This run uses the IHP SG13G2 PDK with a modified .lib file. The gates' delay, capacitance and power values were changed, so the results differ from those of the original IHP SG13G2. The other PDK files (.lef, .gds, wire RC) are unchanged.

**config.mk**
```make
export PLATFORM = ihp-sg13g2
export DESIGN_NAME = classify_sequencer
export DESIGN_NICKNAME = d
export VERILOG_FILES = /design/src/rtl/classify_pkg.sv /design/src/rtl/classify_sequencer_margin_calc.sv /design/src/rtl/classify_sequencer.sv
export SDC_FILE = /design/constraint.sdc
export NUM_CORES = 1
export LEC_CHECK = 0
export BUFFER_PORTS_ARGS = -buffer_cell sg13g2_buf_2
export CAP_MARGIN = 20
export CORE_ASPECT_RATIO = 1.4
export CORE_UTILIZATION = 35
export DETAILED_ROUTE_END_ITERATION = 12
export LIB_FILES = /design/modified/sg13g2_stdcell_typ_1p20V_25C.lib
export PLACE_DENSITY = 0.77
export SLEW_MARGIN = 30
export SYNTH_ARGS = -nofsm -noshare
export SYNTH_HDL_FRONTEND = slang
export SYNTH_HIERARCHICAL = 1
export SYNTH_SLANG_ARGS = --single-unit
```
**constraint.sdc**
```tcl
create_clock -name clk -period 1.05 [get_ports clk]
set_input_delay 0.21 -clock clk [delete_from_list [all_inputs] [get_ports clk]]
set_output_delay 0.21 -clock clk [all_outputs]
set_load 0.01 [all_outputs]
```
**src/rtl/classify_pkg.sv**
```systemverilog
// Shared types and helpers for the classification sequencer.
//   state_t         sequencer states
//   class_t         2-bit gesture class
//   calc_batches    cells per window -> RAM words / engine beats per window
//   calc_batch_bits width of the batch index (never less than 1)
package classify_pkg;

  typedef enum logic [2:0] {
    S_IDLE,
    S_START,
    S_FEED,
    S_WAIT,
    S_HOLD
  } state_t;

  typedef logic [1:0] class_t;

  function automatic int calc_batches(input int cells, input int par);
    return (cells + par - 1) / par;
  endfunction

  // A single-batch window still needs a 1-bit address port.
  function automatic int calc_batch_bits(input int batches);
    return (batches > 1) ? $clog2(batches) : 1;
  endfunction

endpackage

```
**src/rtl/classify_sequencer_margin_calc.sv**
```systemverilog
// margin_calc: combinational top-2 search over the engine's signed class
// scores, and the confidence decision on (best - second).
// Only instantiated when CLS_MARGIN_EN is defined.
// Ports:
//   scores_flat  in   NUM_CLASSES*ACC_BITS  signed scores, class 0 in the LSBs
//   low_conf     out  1                     (best - second) < MIN_MARGIN
module margin_calc #(
  parameter int NUM_CLASSES = 4,
  parameter int ACC_BITS    = 24,
  parameter int MIN_MARGIN  = 64
) (
  input  logic [NUM_CLASSES*ACC_BITS-1:0] scores_flat,
  output logic                            low_conf
);

  localparam logic signed [ACC_BITS:0] MIN_M = (ACC_BITS+1)'(MIN_MARGIN);

  logic signed [ACC_BITS-1:0] best;
  logic signed [ACC_BITS-1:0] second;
  logic signed [ACC_BITS-1:0] score;
  logic signed [ACC_BITS:0]   margin;

  // Second starts at the most negative value so any real score replaces it.
  // An equal score lands in 'second', so ties yield a zero margin.
  always_comb begin
    best   = signed'(scores_flat[ACC_BITS-1:0]);
    second = {1'b1, {(ACC_BITS-1){1'b0}}};
    score  = '0;
    for (int i = 1; i < NUM_CLASSES; i++) begin
      score = signed'(scores_flat[i*ACC_BITS +: ACC_BITS]);
      if (score > best) begin
        second = best;
        best   = score;
      end else if (score > second) begin
        second = score;
      end
    end
    // One extra bit so best - second cannot overflow.
    margin   = {best[ACC_BITS-1], best} - {second[ACC_BITS-1], second};
    low_conf = (margin < MIN_M);
  end

endmodule

```
**src/rtl/classify_sequencer.sv**
```systemverilog
// classify_sequencer: runs one classification per completed feature window.
// Reads the window batch by batch from the feature RAM, streams it to the
// matrix-multiply engine, captures the engine's argmax and presents it on a
// valid/ready gesture port. One extra window can be queued (pending); any
// further window arriving while busy is dropped and counted.
// Optional feature: define CLS_MARGIN_EN to flag low-confidence results
// whose best-minus-second score margin is below MIN_MARGIN.
// Ports:
//   clk, rst                 clock, synchronous active-high reset
//   window_ready             pulse: a new window is complete
//   feat_rd_en/addr          feature RAM read port (data 1 cycle later)
//   feat_rd_data             feature RAM read data
//   mm_start                 engine start pulse
//   mm_feature_in/valid      batch stream to the engine
//   mm_result_valid          engine result pulse
//   mm_best_class            engine argmax
//   mm_scores_flat           engine signed scores (margin feature only)
//   gest_valid/ready         gesture handshake
//   gest_class, gest_low_conf gesture payload
//   busy                     sequencer not idle
//   drop_cnt                 saturating count of dropped windows
module classify_sequencer
  import classify_pkg::*;
#(
  parameter int NUM_CLASSES     = 4,
  parameter int NUM_CELLS       = 1024,
  parameter int VALUE_BITS      = 6,
  parameter int ACC_BITS        = 24,
  parameter int PARALLEL_INPUTS = 4,
  parameter int MIN_MARGIN      = 64,
  parameter int DROP_BITS       = 8,
  localparam int BATCHES        = calc_batches(NUM_CELLS, PARALLEL_INPUTS),
  localparam int BATCH_BITS     = calc_batch_bits(BATCHES)
) (
  input  logic                                  clk,
  input  logic                                  rst,
  input  logic                                  window_ready,
  output logic                                  feat_rd_en,
  output logic [BATCH_BITS-1:0]                 feat_rd_addr,
  input  logic [PARALLEL_INPUTS*VALUE_BITS-1:0] feat_rd_data,
  output logic                                  mm_start,
  output logic [PARALLEL_INPUTS*VALUE_BITS-1:0] mm_feature_in,
  output logic                                  mm_feature_valid,
  input  logic                                  mm_result_valid,
  input  logic [1:0]                            mm_best_class,
  input  logic [NUM_CLASSES*ACC_BITS-1:0]       mm_scores_flat,
  output logic                                  gest_valid,
  input  logic                                  gest_ready,
  output logic [1:0]                            gest_class,
  output logic                                  gest_low_conf,
  output logic                                  busy,
  output logic [DROP_BITS-1:0]                  drop_cnt
);

  localparam logic [BATCH_BITS-1:0] LAST_BATCH = BATCH_BITS'(BATCHES - 1);

  state_t                state;
  state_t                state_next;
  logic                  pending;
  logic                  drop;
  logic [BATCH_BITS-1:0] counter;
  logic                  rd_en_q;
  class_t                class_q;
  logic                  low_conf_q;
  logic                  low_conf_calc;

`ifdef CLS_MARGIN_EN
  margin_calc #(
    .NUM_CLASSES (NUM_CLASSES),
    .ACC_BITS    (ACC_BITS),
    .MIN_MARGIN  (MIN_MARGIN)
  ) u_margin (
    .scores_flat (mm_scores_flat),
    .low_conf    (low_conf_calc)
  );
`else
  localparam int unused_min_margin = MIN_MARGIN;
  logic unused_scores;
  assign unused_scores = ^mm_scores_flat;
  assign low_conf_calc = 1'b0;
`endif

  // A window is dropped whenever one is already queued; in S_IDLE a queued
  // window always departs, so the same rule covers that cycle too.
  assign drop = window_ready && pending;

  always_ff @(posedge clk) begin
    if (rst) begin
      state      <= S_IDLE;
      pending    <= 1'b0;
      drop_cnt   <= '0;
      counter    <= '0;
      rd_en_q    <= 1'b0;
      class_q    <= '0;
      low_conf_q <= 1'b0;
    end else begin
      state   <= state_next;
      rd_en_q <= feat_rd_en;

      if (state == S_START) begin
        counter <= '0;
      end else if (state == S_FEED) begin
        counter <= counter + 1'b1;
      end

      if (state == S_WAIT && mm_result_valid) begin
        class_q    <= mm_best_class;
        low_conf_q <= low_conf_calc;
      end

      // Leaving S_IDLE consumes the queued window; a window seen while busy
      // is queued if the slot is free.
      if (state == S_IDLE) begin
        pending <= 1'b0;
      end else if (window_ready) begin
        pending <= 1'b1;
      end

      if (drop && drop_cnt != '1) begin
        drop_cnt <= drop_cnt + 1'b1;
      end
    end
  end

  always_comb begin
    state_next   = state;
    mm_start     = 1'b0;
    feat_rd_en   = 1'b0;
    feat_rd_addr = '0;
    case (state)
      S_IDLE:  if (window_ready || pending) state_next = S_START;
      S_START: begin
        mm_start   = 1'b1;
        state_next = S_FEED;
      end
      S_FEED: begin
        feat_rd_en   = 1'b1;
        feat_rd_addr = counter;
        if (counter == LAST_BATCH) state_next = S_WAIT;
      end
      S_WAIT:  if (mm_result_valid) state_next = S_HOLD;
      S_HOLD:  if (gest_ready) state_next = S_IDLE;
      default: state_next = S_IDLE;
    endcase
  end

  // RAM data goes straight through; gating on the delayed strobe keeps the
  // engine input at zero outside the valid beats.
  assign mm_feature_valid = rd_en_q;
  assign mm_feature_in    = rd_en_q ? feat_rd_data : '0;
  assign gest_valid       = (state == S_HOLD);
  assign gest_class       = class_q;
  assign gest_low_conf    = low_conf_q;
  assign busy             = (state != S_IDLE);

endmodule

```
**ihp-sg13g2_excerpts/config.mk**
```make
# Excerpt of ihp-sg13g2/config.mk
# A value set with ?= is a default, which the design's own settings replace.
export DONT_USE_CELLS += \
sg13g2_lgcp_1 \
sg13g2_sighold \
sg13g2_slgcp_1 \
sg13g2_dfrbp_2
export IO_PLACER_V ?= Metal2
export IO_PLACER_H ?= Metal3
export CORE_MARGIN ?= 17.5
export PLACE_DENSITY ?= 0.65
export MIN_ROUTING_LAYER    ?= Metal2
export MAX_ROUTING_LAYER    ?= Metal5
```
**ihp-sg13g2_excerpts/tech.lef**
```lef
# Excerpt of ihp-sg13g2/lef/sg13g2_tech.lef
LAYER Metal2
  TYPE ROUTING ;
  DIRECTION VERTICAL ;
  PITCH 0.48 ;
  WIDTH 0.20 ;
END Metal2
LAYER Metal3
  TYPE ROUTING ;
  DIRECTION HORIZONTAL ;
  PITCH 0.42 ;
  WIDTH 0.20 ;
END Metal3
LAYER Metal4
  TYPE ROUTING ;
  DIRECTION VERTICAL ;
  PITCH 0.48 ;
  WIDTH 0.20 ;
END Metal4
LAYER Metal5
  TYPE ROUTING ;
  DIRECTION HORIZONTAL ;
  PITCH 0.42 ;
  WIDTH 0.20 ;
END Metal5
# Excerpt of ihp-sg13g2/lef/sg13g2_stdcell.lef
SITE CoreSite
  CLASS CORE ;
  SIZE 0.48 BY 3.78 ;
END CoreSite
```
**ihp-sg13g2_excerpts/setRC.tcl**
```tcl
# Excerpt of ihp-sg13g2/setRC.tcl
# Resistance in kohm and capacitance in pF, per um of wire. Final timing uses extracted values instead.
set_layer_rc -layer Metal2 -resistance 2.53519E-03 -capacitance 1.69121E-04
set_layer_rc -layer Metal3 -resistance 1.54329E-03 -capacitance 1.82832E-04
set_layer_rc -layer Metal4 -resistance 6.31424E-04 -capacitance 1.66454E-04
set_layer_rc -layer Metal5 -resistance 6.84051E-04 -capacitance 8.57431E-05
set_wire_rc -signal -resistance 2.07259E-03 -capacitance 1.73072E-04
set_wire_rc -clock -resistance 2.48603E-03 -capacitance 1.44812E-04
```
**ihp-sg13g2_excerpts/modified/cells.lib**
```liberty
/* modified .lib: these are not the original PDK's values */
/* Excerpt of the modified library that the flow read. Cells: for some kinds of gate, the type with
   the most total area after synthesis of run 1. Some cells of the worst setup path after layout of
   run 1 are included. Some of that path's arcs have their delay table, with only the index points
   near the path's slews and loads. Further tables are examples, with their first few index points
   only. Other cells, attributes and tables are omitted. */
/* /design/modified/sg13g2_stdcell_typ_1p20V_25C.lib (modified) */
library (sg13g2_stdcell_typ_1p20V_25C) {
  delay_model : table_lookup;
  capacitive_load_unit (1,pf);
  leakage_power_unit : "1pW";
  time_unit : "1ns";
  voltage_unit : "1V";
  input_threshold_pct_fall : 50;
  input_threshold_pct_rise : 50;
  nom_voltage : 1.2;
  output_threshold_pct_fall : 50;
  output_threshold_pct_rise : 50;
  slew_lower_threshold_pct_fall : 20;
  slew_lower_threshold_pct_rise : 20;
  slew_upper_threshold_pct_fall : 80;
  slew_upper_threshold_pct_rise : 80;
  power_lut_template (POWER_7x7ds1) {
    variable_1 : input_transition_time;
    variable_2 : total_output_net_capacitance;
  }
  lu_table_template (TIMING_DELAY_7x7ds1) {
    variable_1 : input_net_transition;
    variable_2 : total_output_net_capacitance;
  }
  power_lut_template (passive_POWER_7x1ds1) {
    variable_1 : input_transition_time;
  }
  cell (sg13g2_a21oi_1) {
    area : 9.072;
    cell_leakage_power : 111.043;
    pin (Y) {
      direction : "output";
      function : "!((A1*A2)+B1)";
      timing () {
        related_pin : "A1";
        timing_sense : negative_unate;
        timing_type : combinational;
        cell_rise (TIMING_DELAY_7x7ds1) {
          index_1 ("0.0186, 0.0966, 0.174");
          index_2 ("0.001, 0.0234, 0.039");
          values ( \
            "0.0389355, 0.148323, 0.223051", \
            "0.0602977, 0.175264, 0.250344", \
            "0.0719914, 0.197915, 0.27395" \
          );
        }
      }
    }
    pin (A1) {
      direction : "input";
      capacitance : 0.00271253;
      rise_capacitance : 0.00268733;
      fall_capacitance : 0.00273773;
    }
    pin (A2) {
      direction : "input";
      capacitance : 0.00274454;
      rise_capacitance : 0.00278624;
      fall_capacitance : 0.00270284;
    }
    pin (B1) {
      direction : "input";
      capacitance : 0.00259046;
      rise_capacitance : 0.00265392;
      fall_capacitance : 0.00252701;
    }
  }
  cell (sg13g2_and2_1) {
    area : 9.072;
    cell_leakage_power : 89.4465;
    pin (X) {
      direction : "output";
      function : "(A*B)";
      timing () {
        related_pin : "A";
        timing_sense : positive_unate;
        timing_type : combinational;
        cell_rise (TIMING_DELAY_7x7ds1) {
          index_1 ("0.0186, 0.0966");
          index_2 ("0.001, 0.0234, 0.039");
          values ( \
            "0.0808829, 0.1648, 0.218118", \
            "0.120154, 0.205259, 0.258484" \
          );
        }
      }
      internal_power () {
        related_pin : "B";
        rise_power (POWER_7x7ds1) {
          index_1 ("0.0186, 0.0966, 0.174");
          index_2 ("0.001, 0.0234");
          values ( \
            "0.00786682, 0.00827199", \
            "0.00761862, 0.00798133", \
            "0.00757341, 0.00787576" \
          );
        }
      }
    }
    pin (A) {
      direction : "input";
      capacitance : 0.00264426;
      rise_capacitance : 0.00264614;
      fall_capacitance : 0.00264237;
    }
    pin (B) {
      direction : "input";
      capacitance : 0.00263756;
      rise_capacitance : 0.00269308;
      fall_capacitance : 0.00258205;
    }
  }
  cell (sg13g2_buf_1) {
    area : 7.2576;
    cell_leakage_power : 55.1585;
    pin (X) {
      direction : "output";
      function : "A";
    }
    pin (A) {
      direction : "input";
      capacitance : 0.00294241;
      rise_capacitance : 0.00298055;
      fall_capacitance : 0.00290427;
    }
  }
  cell (sg13g2_buf_2) {
    area : 9.072;
    pin (X) {
      direction : "output";
      function : "A";
      timing () {
        related_pin : "A";
        timing_sense : positive_unate;
        timing_type : combinational;
        cell_rise (TIMING_DELAY_7x7ds1) {
          index_1 ("0.0186, 0.0966, 0.174");
          index_2 ("0.001, 0.0468");
          values ( \
            "0.0756922, 0.170373", \
            "0.126236, 0.222376", \
            "0.15894, 0.257079" \
          );
        }
      }
    }
    pin (A) {
      direction : "input";
      capacitance : 0.00340504;
      rise_capacitance : 0.0034619;
      fall_capacitance : 0.00334818;
    }
  }
  cell (sg13g2_dfrbpq_1) {
    area : 48.9888;
    cell_leakage_power : 444.149;
    pin (Q) {
      direction : "output";
      function : "IQ";
      timing () {
        related_pin : "CLK";
        timing_sense : non_unate;
        timing_type : rising_edge;
        cell_fall (TIMING_DELAY_7x7ds1) {
          index_1 ("0.0186, 0.0966");
          index_2 ("0.001, 0.0234");
          values ( \
            "0.141942, 0.192389", \
            "0.176542, 0.227105" \
          );
        }
      }
    }
    pin (CLK) {
      direction : "input";
      capacitance : 0.00318513;
      rise_capacitance : 0.00341475;
      fall_capacitance : 0.00291724;
      internal_power () {
        rise_power (passive_POWER_7x1ds1) {
          index_1 ("0.0186, 0.0966, 0.174");
          values ( \
            "0.00784323, 0.00756895, 0.0075877" \
          );
        }
      }
    }
    pin (D) {
      direction : "input";
      capacitance : 0.00163256;
      rise_capacitance : 0.00162096;
      fall_capacitance : 0.00164418;
    }
    pin (RESET_B) {
      direction : "input";
      capacitance : 0.00584966;
      rise_capacitance : 0.00586108;
      fall_capacitance : 0.00584014;
    }
    ff (IQ,IQN) {
      clear : "RESET_B'";
      clocked_on : "CLK";
      next_state : "D";
    }
  }
  cell (sg13g2_inv_1) {
    area : 5.4432;
    cell_leakage_power : 56.0728;
    pin (Y) {
      direction : "output";
      function : "!(A)";
      timing () {
        related_pin : "A";
        timing_sense : negative_unate;
        timing_type : combinational;
        cell_rise (TIMING_DELAY_7x7ds1) {
          index_1 ("0.0186, 0.0966, 0.174");
          index_2 ("0.001, 0.0234");
          values ( \
            "0.0283793, 0.117158", \
            "0.0549701, 0.175783", \
            "0.0682538, 0.222221" \
          );
        }
      }
    }
    pin (A) {
      direction : "input";
      capacitance : 0.00324022;
      rise_capacitance : 0.0032987;
      fall_capacitance : 0.00318175;
    }
  }
  cell (sg13g2_nand2_1) {
    area : 7.2576;
    cell_leakage_power : 51.9972;
    pin (Y) {
      direction : "output";
      function : "!(A*B)";
    }
    pin (A) {
      direction : "input";
      capacitance : 0.00343426;
      rise_capacitance : 0.00348389;
      fall_capacitance : 0.00338462;
    }
    pin (B) {
      direction : "input";
      capacitance : 0.00354396;
      rise_capacitance : 0.00368428;
      fall_capacitance : 0.00340364;
    }
  }
  cell (sg13g2_nand2b_2) {
    area : 14.5152;
    pin (Y) {
      direction : "output";
      function : "!(!A_N*B)";
      timing () {
        related_pin : "A_N";
        timing_sense : positive_unate;
        timing_type : combinational;
        cell_fall (TIMING_DELAY_7x7ds1) {
          index_1 ("0.0186, 0.0966");
          index_2 ("0.001, 0.0468");
          values ( \
            "0.0943192, 0.210821", \
            "0.137073, 0.253827" \
          );
        }
      }
    }
    pin (A_N) {
      direction : "input";
      capacitance : 0.00261762;
      rise_capacitance : 0.00265619;
      fall_capacitance : 0.00257906;
    }
    pin (B) {
      direction : "input";
      capacitance : 0.00668264;
      rise_capacitance : 0.00679297;
      fall_capacitance : 0.0065723;
    }
  }
  cell (sg13g2_nor3_1) {
    area : 9.072;
    cell_leakage_power : 56.0996;
    pin (Y) {
      direction : "output";
      function : "!(A+B+C)";
      internal_power () {
        related_pin : "C";
        rise_power (POWER_7x7ds1) {
          index_1 ("0.0186, 0.0966");
          index_2 ("0.001, 0.0234");
          values ( \
            "0.00216994, 0.00240863", \
            "0.00207133, 0.00225192" \
          );
        }
      }
    }
    pin (A) {
      direction : "input";
      capacitance : 0.00292065;
      rise_capacitance : 0.00288103;
      fall_capacitance : 0.00296027;
    }
    pin (B) {
      direction : "input";
      capacitance : 0.00293159;
      rise_capacitance : 0.00292227;
      fall_capacitance : 0.00294092;
    }
    pin (C) {
      direction : "input";
      capacitance : 0.0028118;
      rise_capacitance : 0.00288689;
      fall_capacitance : 0.0027367;
    }
  }
  cell (sg13g2_nor3_2) {
    area : 16.3296;
    pin (Y) {
      direction : "output";
      function : "!(A+B+C)";
      timing () {
        related_pin : "A";
        timing_sense : negative_unate;
        timing_type : combinational;
        cell_rise (TIMING_DELAY_7x7ds1) {
          index_1 ("0.0186, 0.0966, 0.174");
          index_2 ("0.001, 0.0468");
          values ( \
            "0.0761042, 0.299219", \
            "0.103431, 0.329039", \
            "0.119655, 0.352733" \
          );
        }
      }
    }
    pin (A) {
      direction : "input";
      capacitance : 0.0055869;
      rise_capacitance : 0.00552309;
      fall_capacitance : 0.00565071;
    }
    pin (B) {
      direction : "input";
      capacitance : 0.00557925;
      rise_capacitance : 0.00557765;
      fall_capacitance : 0.00558084;
    }
    pin (C) {
      direction : "input";
      capacitance : 0.00540469;
      rise_capacitance : 0.00557086;
      fall_capacitance : 0.00523852;
    }
  }
  cell (sg13g2_o21ai_1) {
    area : 9.072;
    cell_leakage_power : 73.4512;
    pin (Y) {
      direction : "output";
      function : "!((A1+A2)*B1)";
      timing () {
        related_pin : "A1";
        timing_sense : negative_unate;
        timing_type : combinational;
        cell_rise (TIMING_DELAY_7x7ds1) {
          index_1 ("0.0186, 0.0966, 0.174");
          index_2 ("0.001, 0.0234, 0.039");
          values ( \
            "0.0955833, 0.319787, 0.473307", \
            "0.136348, 0.366126, 0.520051", \
            "0.162854, 0.405784, 0.560273" \
          );
        }
      }
    }
    pin (A1) {
      direction : "input";
      capacitance : 0.00411329;
      rise_capacitance : 0.0042263;
      fall_capacitance : 0.00400028;
    }
    pin (A2) {
      direction : "input";
      capacitance : 0.00407553;
      rise_capacitance : 0.0043036;
      fall_capacitance : 0.00384747;
    }
    pin (B1) {
      direction : "input";
      capacitance : 0.00391575;
      rise_capacitance : 0.00402554;
      fall_capacitance : 0.00380596;
    }
  }
  cell (sg13g2_or2_1) {
    area : 9.072;
    cell_leakage_power : 106.852;
    pin (X) {
      direction : "output";
      function : "(A+B)";
      timing () {
        related_pin : "A";
        timing_sense : positive_unate;
        timing_type : combinational;
        cell_rise (TIMING_DELAY_7x7ds1) {
          index_1 ("0.0186, 0.0966");
          index_2 ("0.001, 0.0234");
          values ( \
            "0.0738404, 0.160267", \
            "0.122525, 0.209637" \
          );
        }
      }
    }
    pin (A) {
      direction : "input";
      capacitance : 0.00232062;
      rise_capacitance : 0.00231174;
      fall_capacitance : 0.0023295;
    }
    pin (B) {
      direction : "input";
      capacitance : 0.00215929;
      rise_capacitance : 0.00220802;
      fall_capacitance : 0.00211055;
    }
  }
  cell (sg13g2_tiehi) {
    area : 7.2576;
    cell_leakage_power : 30.1944;
    pin (L_HI) {
      direction : "output";
      function : "1";
    }
  }
  cell (sg13g2_xnor2_1) {
    area : 14.5152;
    cell_leakage_power : 146.075;
    pin (Y) {
      direction : "output";
      function : "!(A^B)";
      timing () {
        related_pin : "A";
        timing_sense : non_unate;
        timing_type : combinational;
        cell_rise (TIMING_DELAY_7x7ds1) {
          index_1 ("0.0186, 0.0966, 0.174");
          index_2 ("0.001, 0.0234, 0.039");
          values ( \
            "0.0473246, 0.162181, 0.240422", \
            "0.0712859, 0.190167, 0.268725", \
            "0.0861711, 0.214339, 0.293575" \
          );
        }
      }
    }
    pin (A) {
      direction : "input";
      capacitance : 0.00646506;
      rise_capacitance : 0.00650323;
      fall_capacitance : 0.00642689;
    }
    pin (B) {
      direction : "input";
      capacitance : 0.00585156;
      rise_capacitance : 0.00587605;
      fall_capacitance : 0.00582706;
    }
  }
}
```
Results with the modified .lib:
-- Yosys cells after proc, flatten, opt, wreduce, memory -nomap -nowiden
Index checks and enable logic that the tools add are counted.
- ROM bits: 0
- memory bits (writable): 0
- memories: 0
- input port bits: 127
- register bits: 23
- output and inout port bits: 48
- latch bits: 0
- word-level logic and storage cells: 36
- $add $sub $neg: 2
- shift-type cells: 0
- $lt $le $gt $ge: 0
- bitwise logic cells: 0
- equality and inequality tests: 10
- mux-type cells: 9
- div/mod/pow operators: 0
- $mul: 0
- reductions and logical operators: 9
- operator list (cell ; number):
    24-bit two-way mux ; 1
    8-bit by 1-bit adder with 8-bit output, second input constant ; 2
    3-bit one-hot mux with 5 select lines ; 1
    3-bit two-way mux ; 4
    8-bit == test, second input constant ; 1
    8-bit two-way mux ; 1
    8-bit inequality test, second input constant ; 1
    3-bit by 2-bit == test with 1-bit output, second input constant ; 2
    2-bit by 1-bit inequality test with 1-bit output, second input constant ; 3
    4-bit AND reduction ; 1
    2-bit OR reduction ; 2
    3-bit by 1-bit == test with 1-bit output, second input constant ; 1
    3-bit == test, second input constant ; 1
    1-bit logical AND ; 3
    3-bit logical NOT ; 1
    3-bit nonzero test ; 1
    1-bit two-way mux ; 2
    2-bit inequality test, second input constant ; 1
    1-bit logical OR ; 1

-- Depth between registers and ports, before layout
Gate-level depths: netlist of run 1.
- depth after elaboration: 3
- depth in mapped cells: 5
- gate-level depth less buffers: 4

-- Worst setup path before layout of run 1
OpenSTA, ideal clock, no wires.
- kind: register to output
- start point: register state[2]
- end point: output feat_rd_addr[1]
- arrival time: 0.767 ns
- path buffers: 1
- slack: 0.073 ns
- data required time: 0.840 ns
- cell stages (with the launch flop): 5
- cells stage by stage: dfrbpq_1 -> nand2b_2 -> buf_4 -> nor2_2 -> and2_1
- cells in the longest elaborated chain, start to end: 2
- RTL lines (what ; line ; RTL):
    start: declaration ; classify_sequencer.sv:57 ; state_t state;
    start signal: assignment ; classify_sequencer.sv:97 ; state <= state_next;
    3-bit by 2-bit == test with 1-bit output ; classify_sequencer.sv:130 ; case (state)
    8-bit two-way mux ; classify_sequencer.sv:130 ;
    end: declaration ; classify_sequencer.sv:39 ; output logic [BATCH_BITS-1:0] feat_rd_addr,
No other way between the ends.

-- Worst setup path in the final report of run 1
- start point: register state[2]
- end point: output feat_rd_addr[0]
The elaborated chain is that of the path after synthesis.

-- Cells and area after synthesis of run 1, for the excerpt's cell types
- cells by type (library cell ; number ; area (um2)):
    dfrbpq_1 ; 23 ; 1126.7
    and2_1 ; 33 ; 299.4
    nor3_1 ; 13 ; 117.9
    xnor2_1 ; 8 ; 116.1
    a21oi_1 ; 10 ; 90.7
    nand2_1 ; 8 ; 58.1
    inv_1 ; 8 ; 43.5
    o21ai_1 ; 4 ; 36.3
    buf_1 ; 4 ; 29.0
    or2_1 ; 3 ; 27.2
    buf_2 ; 2 ; 18.1
    nor3_2 ; 1 ; 16.3
    nand2b_2 ; 1 ; 14.5
    tiehi ; 1 ; 7.3
    other types (12) ; 40 ; 379.2
    all cells ; 159 ; 2380.5

-- Slew, load and delay along the final worst setup path of run 1
With extracted wires. A load is pins plus wire; the timer also models wire resistance, so a delay can differ from the table's value at that load.
- kind: register to output
- launch clock arrival: 0.2830 ns
- arcs (library cell ; arc ; transitions ; input wire delay (ns) ; input slew (ns) ; load capacitance (pF) ; cell delay (ns)):
    dfrbpq_1 ; CLK -> Q ; rise -> fall ; 0.0000 ; 0.0643 ; 0.0069 ; 0.1756
    nand2b_2 ; A_N -> Y ; fall -> fall ; 0.0000 ; 0.0280 ; 0.0156 ; 0.1366
    buf_1 ; A -> X ; fall -> fall ; 0.0002 ; 0.0667 ; 0.0183 ; 0.1568
    nor3_2 ; A -> Y ; fall -> rise ; 0.0002 ; 0.0883 ; 0.0124 ; 0.1565
    buf_2 ; A -> X ; rise -> rise ; 0.0001 ; 0.1229 ; 0.0128 ; 0.1621
- arrival time: 1.0713 ns
- data required time: 0.8400 ns
- slack: -0.2313 ns

Results with the modified .lib:
==> results of run 1 <==
[critical path, stage by stage, from the launching register on]
cell	delay, ps
sg13g2_dfrbpq_1	180
sg13g2_nand2b_2	140
sg13g2_buf_1	160
sg13g2_nor3_2	160
sg13g2_buf_2	160
[synth_stat cells]
library cell | count | share of area
sg13g2_and2_1 | 33 | 0.13
sg13g2_dfrbpq_1 | 23 | 0.47
sg13g2_nor2_1 | 14 | 0.043
sg13g2_nor3_1 | 13 | 0.050
sg13g2_a21oi_1 | 10 | 0.038
sg13g2_inv_1 | 8 | 0.018
sg13g2_nand2_1 | 8 | 0.024
sg13g2_xnor2_1 | 8 | 0.049
sg13g2_nand2b_1 | 5 | 0.019
sg13g2_buf_1 | 4 | 0.012
sg13g2_nor4_1 | 4 | 0.018
sg13g2_o21ai_1 | 4 | 0.015
sg13g2_nand3_1 | 3 | 0.011
sg13g2_nor2b_1 | 3 | 0.011
sg13g2_or2_1 | 3 | 0.011
sg13g2_and3_1 | 2 | 0.011
sg13g2_and4_1 | 2 | 0.012
sg13g2_buf_2 | 2 | 0.0076
sg13g2_nand4_1 | 2 | 0.0091
sg13g2_nor2_2 | 2 | 0.0091
sg13g2_a221oi_1 | 1 | 0.0061
sg13g2_buf_4 | 1 | 0.0061
sg13g2_nand2b_2 | 1 | 0.0061
sg13g2_nor3_2 | 1 | 0.0069
sg13g2_tiehi | 1 | 0.0030
sg13g2_tielo | 1 | 0.0030
[worst max path at each step]
stage                      end  slack (ps)     start
2_1_floorplan  feat_rd_addr[1]          70  state[2]
3_3_place_gp        feat_rd_en          40  state[2]
3_5_place_dp        feat_rd_en          20  state[2]
4_1_cts             feat_rd_en        -250  state[2]
5_1_grt             feat_rd_en        -330  state[2]
6_report       feat_rd_addr[0]        -230  state[2]
[stage by stage]
step,area (sq um),setup TNS [ps],utilization,total power (uW)
6_report,3670,-3970,0.562,1470
5_1_grt,3670,-6710,0.562,1540
2_1_floorplan,2540,0,-,997
3_5_place_dp,3340,0,0.511,1100
3_3_place_gp,3340,0,0.511,1090
4_1_cts,3560,-4810,0.545,1470
[power by group]
part           total [uW]  internal [uW]  switching (uW)
registers             879            860            18.5
logic                 249            106             143
clock network         338            124             214
total                1470           1090             376
[routing by layer]
layer	routed length, microns	track usage
Metal5	0	0
Metal4	127	0
Metal3	1890	0.0735
Metal2	3990	0.182
[flip-flops by register name, indices dropped and copies added, names as in the netlist]
| register | flops |
|---|---|
| counter | 8 |
| mm_feature_valid | 1 |
| pending | 1 |
| gest_class | 2 |
| state | 3 |
| drop_cnt | 8 |
[repair_timing]
item | CTS | global route
pin swaps | 10 | 6
resized for setup | 12 | 11
setup buffers | 4 | 4
setup endpoints to repair | 35 | 51
[kinds of logic after synthesis]
family                 share of synthesized area
AND/OR/NAND/NOR                            0.368
flip-flops                                 0.473
AO/OA/AOI/OAI                             0.0595
buffers and inverters                     0.0442
XOR/XNOR                                  0.0488
other                                    0.00610
[area by class of cell]
| type | instances | area, sq um | area share |
|---|---|---|---|
| multi-input cells | 119 | 1180 | 0.322 |
| tie cells | 24 | 174 | 0.0474 |
| flip-flops and latches | 23 | 1130 | 0.309 |
| repair buffers | 100 | 1060 | 0.288 |
| clock buffers | 6 | 81.6 | 0.0222 |
| inverters | 8 | 43.5 | 0.0119 |
==> Flow_metrics.wiki, run 1 <==
{| class="wikitable"
! Metric !! Value
|-
| Type of the most critical hold path || in2reg
|-
| Clock transition at path regs || 60 ps
|-
| Register-to-Register Setup Slack || roughly 60 ps
|-
| Violation count after the first detailed-routing iteration || 70
|-
| Vertical extent of the die || around 130 microns
|-
| Maximum operating frequency || approximately 800 MHz
|-
| Post-synth cell types || 26
|-
| Residual DRC || 0
|-
| Run status || finished, violations left
|-
| Number of buffers on the longest clock path || 2
|-
| Slew at the pin closest to its max-slew limit || 219 ps
|-
| Clock root buffer || sg13g2_buf_4
|-
| Violated checks || setup timing
|-
| Critical path required time || 840 ps
|-
| Launching element type of the critical path || flip-flop
|-
| Maximum number of pins on one net before global-route repair || 9
|-
| Final min period || 1280 ps
|-
| DP HPWL || 4900 microns
|-
| Wire per inst || 21.5 microns
|-
| Post-Syn Area per Cell || around 15 sq um
|-
| Crit Path Category || reg2out
|-
| Ports placed on the boundary || 175
|-
| Synthesized area || 2380 sq um
|-
| Number of sinks handled by clock tree synthesis || 23
|-
| Gate count of the mapped netlist || between 150 and 200
|-
| Worst-case headroom to the max-slew limit || 0.913
|-
| Startpoint of the worst hold path || mm_best_class[1]
|-
| CTS Buf Count || 5
|-
| Number of detailed-route iterations in the first pass || 4
|-
| Worst setup margin || -231 ps
|-
| Wire length of the first global-routing pass || 8970 microns
|-
| Cell Count, Final, Fillers Out || 280
|-
| Count of cells along the worst hold path || 3
|-
| LEAKAGE || 0.108 uW
|-
| Net total in the final layout || 408
|-
| Post-route clock period utilization || 1.22
|-
| Finish-stage setup viols || 36
|-
| Reg-to-Reg End || counter[0]
|-
| Setup slack after placement || 18.8 ps
|-
| RSZ-0062 raised after global routing || yes
|-
| Final number of max-transition violations || 0
|-
| Final routed wirelength across all metal layers || 6010 microns
|-
| Antenna fix cells || 0
|-
| Number of placement rows || 25
|-
| Maxcap violations || 0
|-
| Synth Register Bits || 23
|-
| Number of vias in the routed layout || approximately 1400
|-
| Fraction of final layout cells with drive strength greater than 1 || 0.396
|-
| Most common library cell in the layout ignoring fill and taps || sg13g2_buf_2
|-
| Origin of the critical flop-to-flop path || state[2]
|-
| Number of placed instances with taps included || 266
|-
| Worst-skew pair later-pin latency || 280 ps
|-
| Effective utilization at floorplan || 0.364
|-
| Post-route clock skew || around 4.0 ps
|-
| Worst-case hold path end point || gest_class[1]
|-
| CP Data Arrival Time || 1070 ps
|-
| CTS H-Tree Depth || 2
|-
| Worst Reg2Reg Path Length in Cells || 6
|-
| # hold bufs at CTS || 0
|-
| Peak supply drop || 0.00370 V
|-
| Most used cells in the layout excluding fill and tap cells || sg13g2_buf_2 (81), sg13g2_and2_1 (33), sg13g2_tiehi (23), sg13g2_dfrbpq_1 (19), sg13g2_nor2_1 (13)
|-
| Taps Inserted || 0
|-
| Ratio of total power to cell area || ~400 nW/um^2
|-
| Width of the die || between 100 and 150 microns
|-
| Via count normalized by instance count || approximately 4.9
|-
| Warnings from Yosys || 3
|-
| Type of destination of the critical path || primary output
|-
| Post-synthesis to final-layout area growth || 54.3%
|-
| Routability Congestion || 0.488
|-
| Smallest hold slack || 105 ps
|-
| Total count of hold-check failures in the final report || 0
|-
| Grt total ovfl || 0
|-
| GRT Total Usage || 0.0605
|-
| Maximum fanout along the worst path || 3
|-
| Number of global-route vias before repair || 1327
|-
| Number of port buffers || 77
|-
| Post-synthesis sequential area ratio || 0.473
|-
| Placeable core area || 6530 sq um
|-
| Fill cell total of the finished layout || between 300 and 400
|-
| Remaining antenna violation count || 0
|-
| Number of max-fanout violations in the final report || 0
|-
| Antenna violations before repair || 0
|-
| Die Outline Area || 13900 sq um
|-
| TritonCTS clock tree || done
|}
Note: power is estimated with default switching activity, not from simulation.
==> inputs of run 2 (changes only) <==
- CTS_BUF_LIST: not set -> sg13g2_buf_4
Results with the modified .lib:
==> Flow_metrics.wiki, run 2 (same netlist as run 1, synthesis figures left out) <==
{| class="wikitable"
! Metric !! Value
|-
| Post-route clock period utilization || 1.22
|-
| Crit Path Category || reg2out
|-
| Final total negative setup slack || -4140 ps
|-
| Number of buffers on the longest clock path || 2
|-
| Critical Path Slowest Stage Cell || sg13g2_dfrbpq_1
|-
| Ports placed on the boundary || 175
|-
| Number of port buffers || 77
|-
| Finish-stage setup viols || 35
|-
| Die Outline Area || 13900 sq um
|-
| Peak supply drop || 0.00372 V
|-
| Maximum fanout along the worst path || 3
|-
| Part of the total power dissipated in sequential elements || 0.604
|-
| Wire per inst || 21.4 microns
|-
| Antenna fix cells || 0
|-
| Cell-by-cell trace of the critical path || nand2b_2 > buf_1 > nor3_2 > buf_2
|-
| Vertical extent of the die || 133 microns
|-
| Origin of the critical flop-to-flop path || state[2]
|-
| Violated checks || setup timing
|-
| TritonCTS clock tree || done
|-
| Area used by multi-input combinational logic || between 1000 and 1500 sq um
|-
| Violation count after the first detailed-routing iteration || 53
|-
| Antenna violations before repair || 0
|-
| Critical path launch point || state[2]
|-
| Reg-to-Reg End || counter[0]
|-
| Grt total ovfl || 0
|-
| LEAKAGE || between 0.1 and 0.15 uW
|-
| Placeable core area || 6530 sq um
|-
| Taps Inserted || 0
|-
| Routability Congestion || 0.488
|-
| Number of detailed-route iterations in the first pass || 4
|-
| Proportion of power drawn by the clock network || 0.225
|-
| FF/Latch Area || 1130 sq um
|-
| Run status || finished, violations left
|-
| Residual DRC || 0
|-
| Critical path required time || 840 ps
|-
| Sw Pwr || 375 uW
|-
| Launching element type of the critical path || flip-flop
|-
| Buffering stage count on the worst path with inverters included || 2
|-
| Number of placement rows || 25
|-
| Most common library cell in the layout ignoring fill and taps || sg13g2_buf_2
|-
| Largest registers ranked by flip-flop count || counter x8, drop_cnt x8, state x3
|-
| RSZ-0062 raised after global routing || yes
|-
| Register-to-Register Setup Slack || 60 ps
|-
| Worst-case headroom to the max-slew limit || 0.913
|-
| Worst Reg2Reg Path Length in Cells || 6
|-
| Fill cell total of the finished layout || between 300 and 400
|-
| Peak per-stage delay on the critical path || 180 ps
|-
| Type of destination of the critical path || primary output
|-
| Startpoint of the worst hold path || mm_best_class[1]
|-
| Final min period || 1280 ps
|-
| Sum of internal, switching and leakage power || 1460 uW
|-
| Maximum operating frequency || between 700 and 800 MHz
|-
| Internal power consumption || between 1000 and 1500 uW
|-
| Most used cells in the layout excluding fill and tap cells || sg13g2_buf_2 (81), sg13g2_and2_1 (33), sg13g2_tiehi (23), sg13g2_dfrbpq_1 (19), sg13g2_nor2_1 (13)
|-
| CP Data Arrival Time || 1070 ps
|-
| Setup crit end || feat_rd_addr[0]
|-
| Maximum number of pins on one net before global-route repair || 9
|-
| Comb power frac || 0.171
|-
| Clock transition at path regs || ~60 ps
|-
| Via count normalized by instance count || 4.86
|-
| Utilization after layout || 0.562
|-
| Net total in the final layout || 408
|-
| Type of the most critical hold path || in2reg
|-
| Final number of max-transition violations || 0
|-
| Ratio of total power to cell area || roughly 400 nW/um^2
|-
| Width of the die || 105 microns
|-
| Fraction of power spent switching nets || 0.258
|-
| Critical path's top delay family || buffers and inverters
|-
| Final routed wirelength across all metal layers || 5990 microns
|-
| Wire length of the first global-routing pass || 8980 microns
|-
| Clock root buffer || sg13g2_buf_4
|-
| Worst setup margin || -232 ps
|-
| Effective utilization at floorplan || 0.364
|-
| Remaining antenna violation count || 0
|-
| Post-route clock skew || 5.72 ps
|-
| Number of global-route vias before repair || between 1000 and 1500
|-
| Total count of hold-check failures in the final report || 0
|-
| CTS H-Tree Depth || 2
|-
| Fraction of final layout cells with drive strength greater than 1 || 0.396
|-
| Worst-skew pair later-pin latency || slightly below 300 ps
|-
| Number of vias in the routed layout || 1362
|-
| Number of stages on the worst setup path || 4
|-
| # hold bufs at CTS || 0
|-
| CTS Buf Count || 5
|-
| Slew at the pin closest to its max-slew limit || 219 ps
|-
| Post-synthesis to final-layout area growth || 54.2%
|-
| Number of max-fanout violations in the final report || 0
|-
| DP HPWL || 4900 microns
|-
| Number of sinks handled by clock tree synthesis || 23
|-
| Setup slack after placement || 18.8 ps
|-
| GRT Total Usage || 0.0602
|-
| Maxcap violations || 0
|}
## run 2: tightest hold or removal path, stage by stage
cell and delay [ps]:
sg13g2_buf_2 80, sg13g2_nand2_1 30, sg13g2_a21oi_1 40
## run 2: worst min-delay path by stage
stage               endpoint  slack (ps)  depth (start not counted)
6_report       gest_class[1]         100                          3
5_1_grt        gest_class[1]         100                          3
4_1_cts        gest_class[1]         100                          3
3_5_place_dp   gest_class[1]         280                          2
3_3_place_gp   gest_class[0]         280                          2
2_1_floorplan       state[0]         270                          2
## run 2: power by group through the flow
stage	clock network (uW)	logic (uW)	registers (uW)
6_report	328	249	879
5_1_grt	380	277	879
4_1_cts	343	238	876
3_5_place_dp	0	207	891
3_3_place_gp	0	203	890
2_1_floorplan	0	107	890
## run 2: final cells by class
cell class / instances / area share
inverter: 8 / 0.0119
clock inverter: 1 / 0.00148
sequential: 23 / 0.309
multi-input combinational: 119 / 0.322
tie: 24 / 0.0475
clock buffer: 5 / 0.0198
timing repair buffer: 100 / 0.288
## run 2: repair_timing
item	CTS	global route
gates cloned	0	0
pin swaps	9	7
gates resized for setup	12	12
endpoints found under the setup margin	35	51
setup buffers	4	4
## run 2: through the flow
| stage | area [sq um] | hold slack [ps] | std cells |
|---|---|---|---|
| 2_1_floorplan | 2540 | 274 | 181 |
| 3_3_place_gp | 3340 | 276 | 266 |
| 3_5_place_dp | 3340 | 282 | 266 |
| 4_1_cts | 3550 | 101 | 276 |
| 5_1_grt | 3670 | 95.5 | 280 |
| 6_report | 3670 | 105 | 280 |
## run 2: per-layer routing
layer	up-vias	share of wire	track usage	wire length [microns]
Metal1	760	-	-	-
Metal4	0	0.022	0	129
Metal2	576	0.66	0.180	3950
Metal5	-	0	0	0
Metal3	26	0.32	0.0743	1910
==> inputs of run 3 (changes only) <==
--- a/config.mk
+++ b/config.mk
@@ -14,3 +14,3 @@
 export LIB_FILES = /design/modified/sg13g2_stdcell_typ_1p20V_25C.lib
-export PLACE_DENSITY = 0.77
+export PLACE_DENSITY = 0.8
 export SLEW_MARGIN = 30
==> constraint.sdc (replaced) <==
create_clock -name clk -period 1.05 [get_ports clk]
set_input_delay 0.315 -clock clk [delete_from_list [all_inputs] [get_ports clk]]
set_output_delay 0.315 -clock clk [all_outputs]
set_load 0.01 [all_outputs]
Results with the modified .lib:
==> Flow_metrics.wiki, run 3 (same netlist as run 1, synthesis figures left out) <==
{| class="wikitable"
! Metric !! Value
|-
| Number of placement rows || 25
|-
| Post-route clock period utilization || 1.32
|-
| Wire per inst || 20.8 microns
|-
| Finish-stage setup viols || 41
|-
| Final total negative setup slack || -7570 ps
|-
| Fraction of final layout cells with drive strength greater than 1 || 0.389
|-
| Run status || finished, violations left
|-
| Crit Path Category || reg2out
|-
| Comb power frac || 0.170
|-
| LEAKAGE || between 0.1 and 0.15 uW
|-
| Placement-stage cell area || roughly 3300 sq um
|-
| Most common library cell in the layout ignoring fill and taps || sg13g2_buf_2
|-
| Post-route clock skew || 7.57 ps
|-
| Proportion of power drawn by the clock network || 0.227
|-
| Fraction of power spent switching nets || 0.260
|-
| Peak supply drop || 0.00426 V
|-
| Number of sinks handled by clock tree synthesis || 23
|-
| Part of the total power dissipated in sequential elements || 0.603
|-
| Wire length of the first global-routing pass || ~8500 microns
|-
| Number of global-route vias before repair || between 1000 and 1500
|-
| Largest registers ranked by flip-flop count || counter x8, drop_cnt x8, state x3
|-
| Ports placed on the boundary || 175
|-
| Clock root buffer || sg13g2_buf_4
|-
| CP Data Arrival Time || 1070 ps
|-
| Taps Inserted || 0
|-
| Most used cells in the layout excluding fill and tap cells || sg13g2_buf_2 (79), sg13g2_and2_1 (33), sg13g2_tiehi (23), sg13g2_dfrbpq_1 (19)
|-
| GRT Total Usage || 0.0575
|-
| Final number of max-transition violations || 0
|-
| Maxcap violations || 0
|-
| Ratio of total power to cell area || 397 nW/um^2
|-
| Type of destination of the critical path || primary output
|-
| Worst-case headroom to the max-slew limit || 0.905
|-
| Critical path required time || 730 ps
|-
| Number of port buffers || 77
|-
| Maximum number of pins on one net before global-route repair || 9
|-
| Register-to-Register Setup Slack || -10 ps
|-
| Total count of hold-check failures in the final report || 0
|-
| Vertical extent of the die || 133 microns
|-
| Net total in the final layout || a little over 400
|-
| CTS H-Tree Depth || 2
|-
| Placeable core area || 6530 sq um
|-
| Maximum fanout along the worst path || 8
|-
| Via count normalized by instance count || 4.78
|-
| Grt total ovfl || 0
|-
| Post-synthesis to final-layout area growth || 54.4%
|-
| TritonCTS clock tree || done
|-
| Clock transition at path regs || ~60 ps
|-
| # hold bufs at CTS || 0
|-
| Violation count after the first detailed-routing iteration || 69
|-
| Die Outline Area || ~14000 sq um
|-
| Maximum operating frequency || 723 MHz
|-
| Number of vias in the routed layout || 1362
|-
| Count of cells along the worst hold path || 3
|-
| Routability Congestion || 0.494
|-
| Slew at the pin closest to its max-slew limit || 237 ps
|-
| Number of max-fanout violations in the final report || 0
|-
| Fill cell total of the finished layout || between 400 and 500
|-
| Number of buffers on the longest clock path || 2
|-
| Final routed wirelength across all metal layers || 5920 microns
|-
| Number of detailed-route iterations in the first pass || 4
|-
| Internal power consumption || 1080 uW
|-
| Effective utilization at floorplan || 0.364
|-
| Width of the die || 105 microns
|-
| Setup slack after placement || -25.4 ps
|-
| Residual DRC || 0
|-
| Type of the most critical hold path || in2reg
|-
| Launching element type of the critical path || flip-flop
|-
| Final Instance Area || roughly 3700 sq um
|-
| Antenna fix cells || 0
|-
| Area used by multi-input combinational logic || approximately 1200 sq um
|-
| FF/Latch Area || 1130 sq um
|-
| Sw Pwr || 379 uW
|-
| Worst Reg2Reg Path Length in Cells || 6
|-
| Final min period || about 1400 ps
|-
| Worst-skew pair later-pin latency || about 290 ps
|-
| Violated checks || setup timing
|-
| RSZ-0062 raised after global routing || yes
|-
| Remaining antenna violation count || 0
|-
| DP HPWL || about 4800 microns
|-
| Antenna violations before repair || 0
|-
| CTS Buf Count || 5
|-
| Worst setup margin || -333 ps
|}
==> run 3: changes by cell type in the layout (fill, tap and decap cells not counted), moves of 2 or more <==
cell	delta
sg13g2_buf_8	+5
sg13g2_buf_1	+4
sg13g2_buf_16	-3
sg13g2_buf_2	-2
==> run 3: through the flow <==
step	power, uW	std cells	hold slack (ps)	utilization
after floorplan	997	181	274	-
after global placement	1090	272	276	0.513
after detailed placement	1100	272	282	0.513
after CTS	1450	279	207	0.542
after global routing	1530	285	203	0.563
final	1460	285	217	0.563
==> run 3: final timing paths <==
check	startpoint	end
max reg2reg	state[1]	counter[6]
min reg2reg	gest_class[1]	gest_class[1]
min	mm_best_class[0]	gest_class[0]
max	state[2]	feat_rd_en
==> run 3: power by group through the flow <==
| stage | sequential, uW | combinational (uW) | clock, uW |
|---|---|---|---|
| floorplan | 890 | 107 | 0 |
| global placement | 892 | 201 | 0 |
| detailed placement | 893 | 205 | 0 |
| CTS | 882 | 222 | 346 |
| global route | 883 | 272 | 375 |
| finish | 881 | 248 | 331 |
==> run 3: critical path, stage by stage (launching register included) <==
cell and delay, ps:
sg13g2_dfrbpq_1 180, sg13g2_nand2b_2 140, sg13g2_nor2_2 180, sg13g2_buf_2 170, sg13g2_buf_2 120
==> run 3: layout make-up <==
class	count	share of cell area
Clock buffer	5	0.0197
Clock inverter	1	0.00148
Inverter	8	0.0123
Multi-Input combinational cell	119	0.321
Sequential cell	23	0.308
Tie cell	24	0.0474
Timing Repair Buffer	105	0.290
==> run 3: per-layer routing <==
layer	GRT usage	vias up	routed length [microns]
Metal5	0	-	0
Metal4	0	0	46
Metal3	0.0777	12	2090
Metal2	0.163	585	3780
Metal1	-	765	-
==> run 3: repair_timing <==
| action | 4_1_cts | 5_1_grt |
|---|---|---|
| setup buffers | 2 | 6 |
| pin swaps | 6 | 8 |
| gates resized for setup | 16 | 10 |
| endpoints found under the setup margin | 40 | 52 |
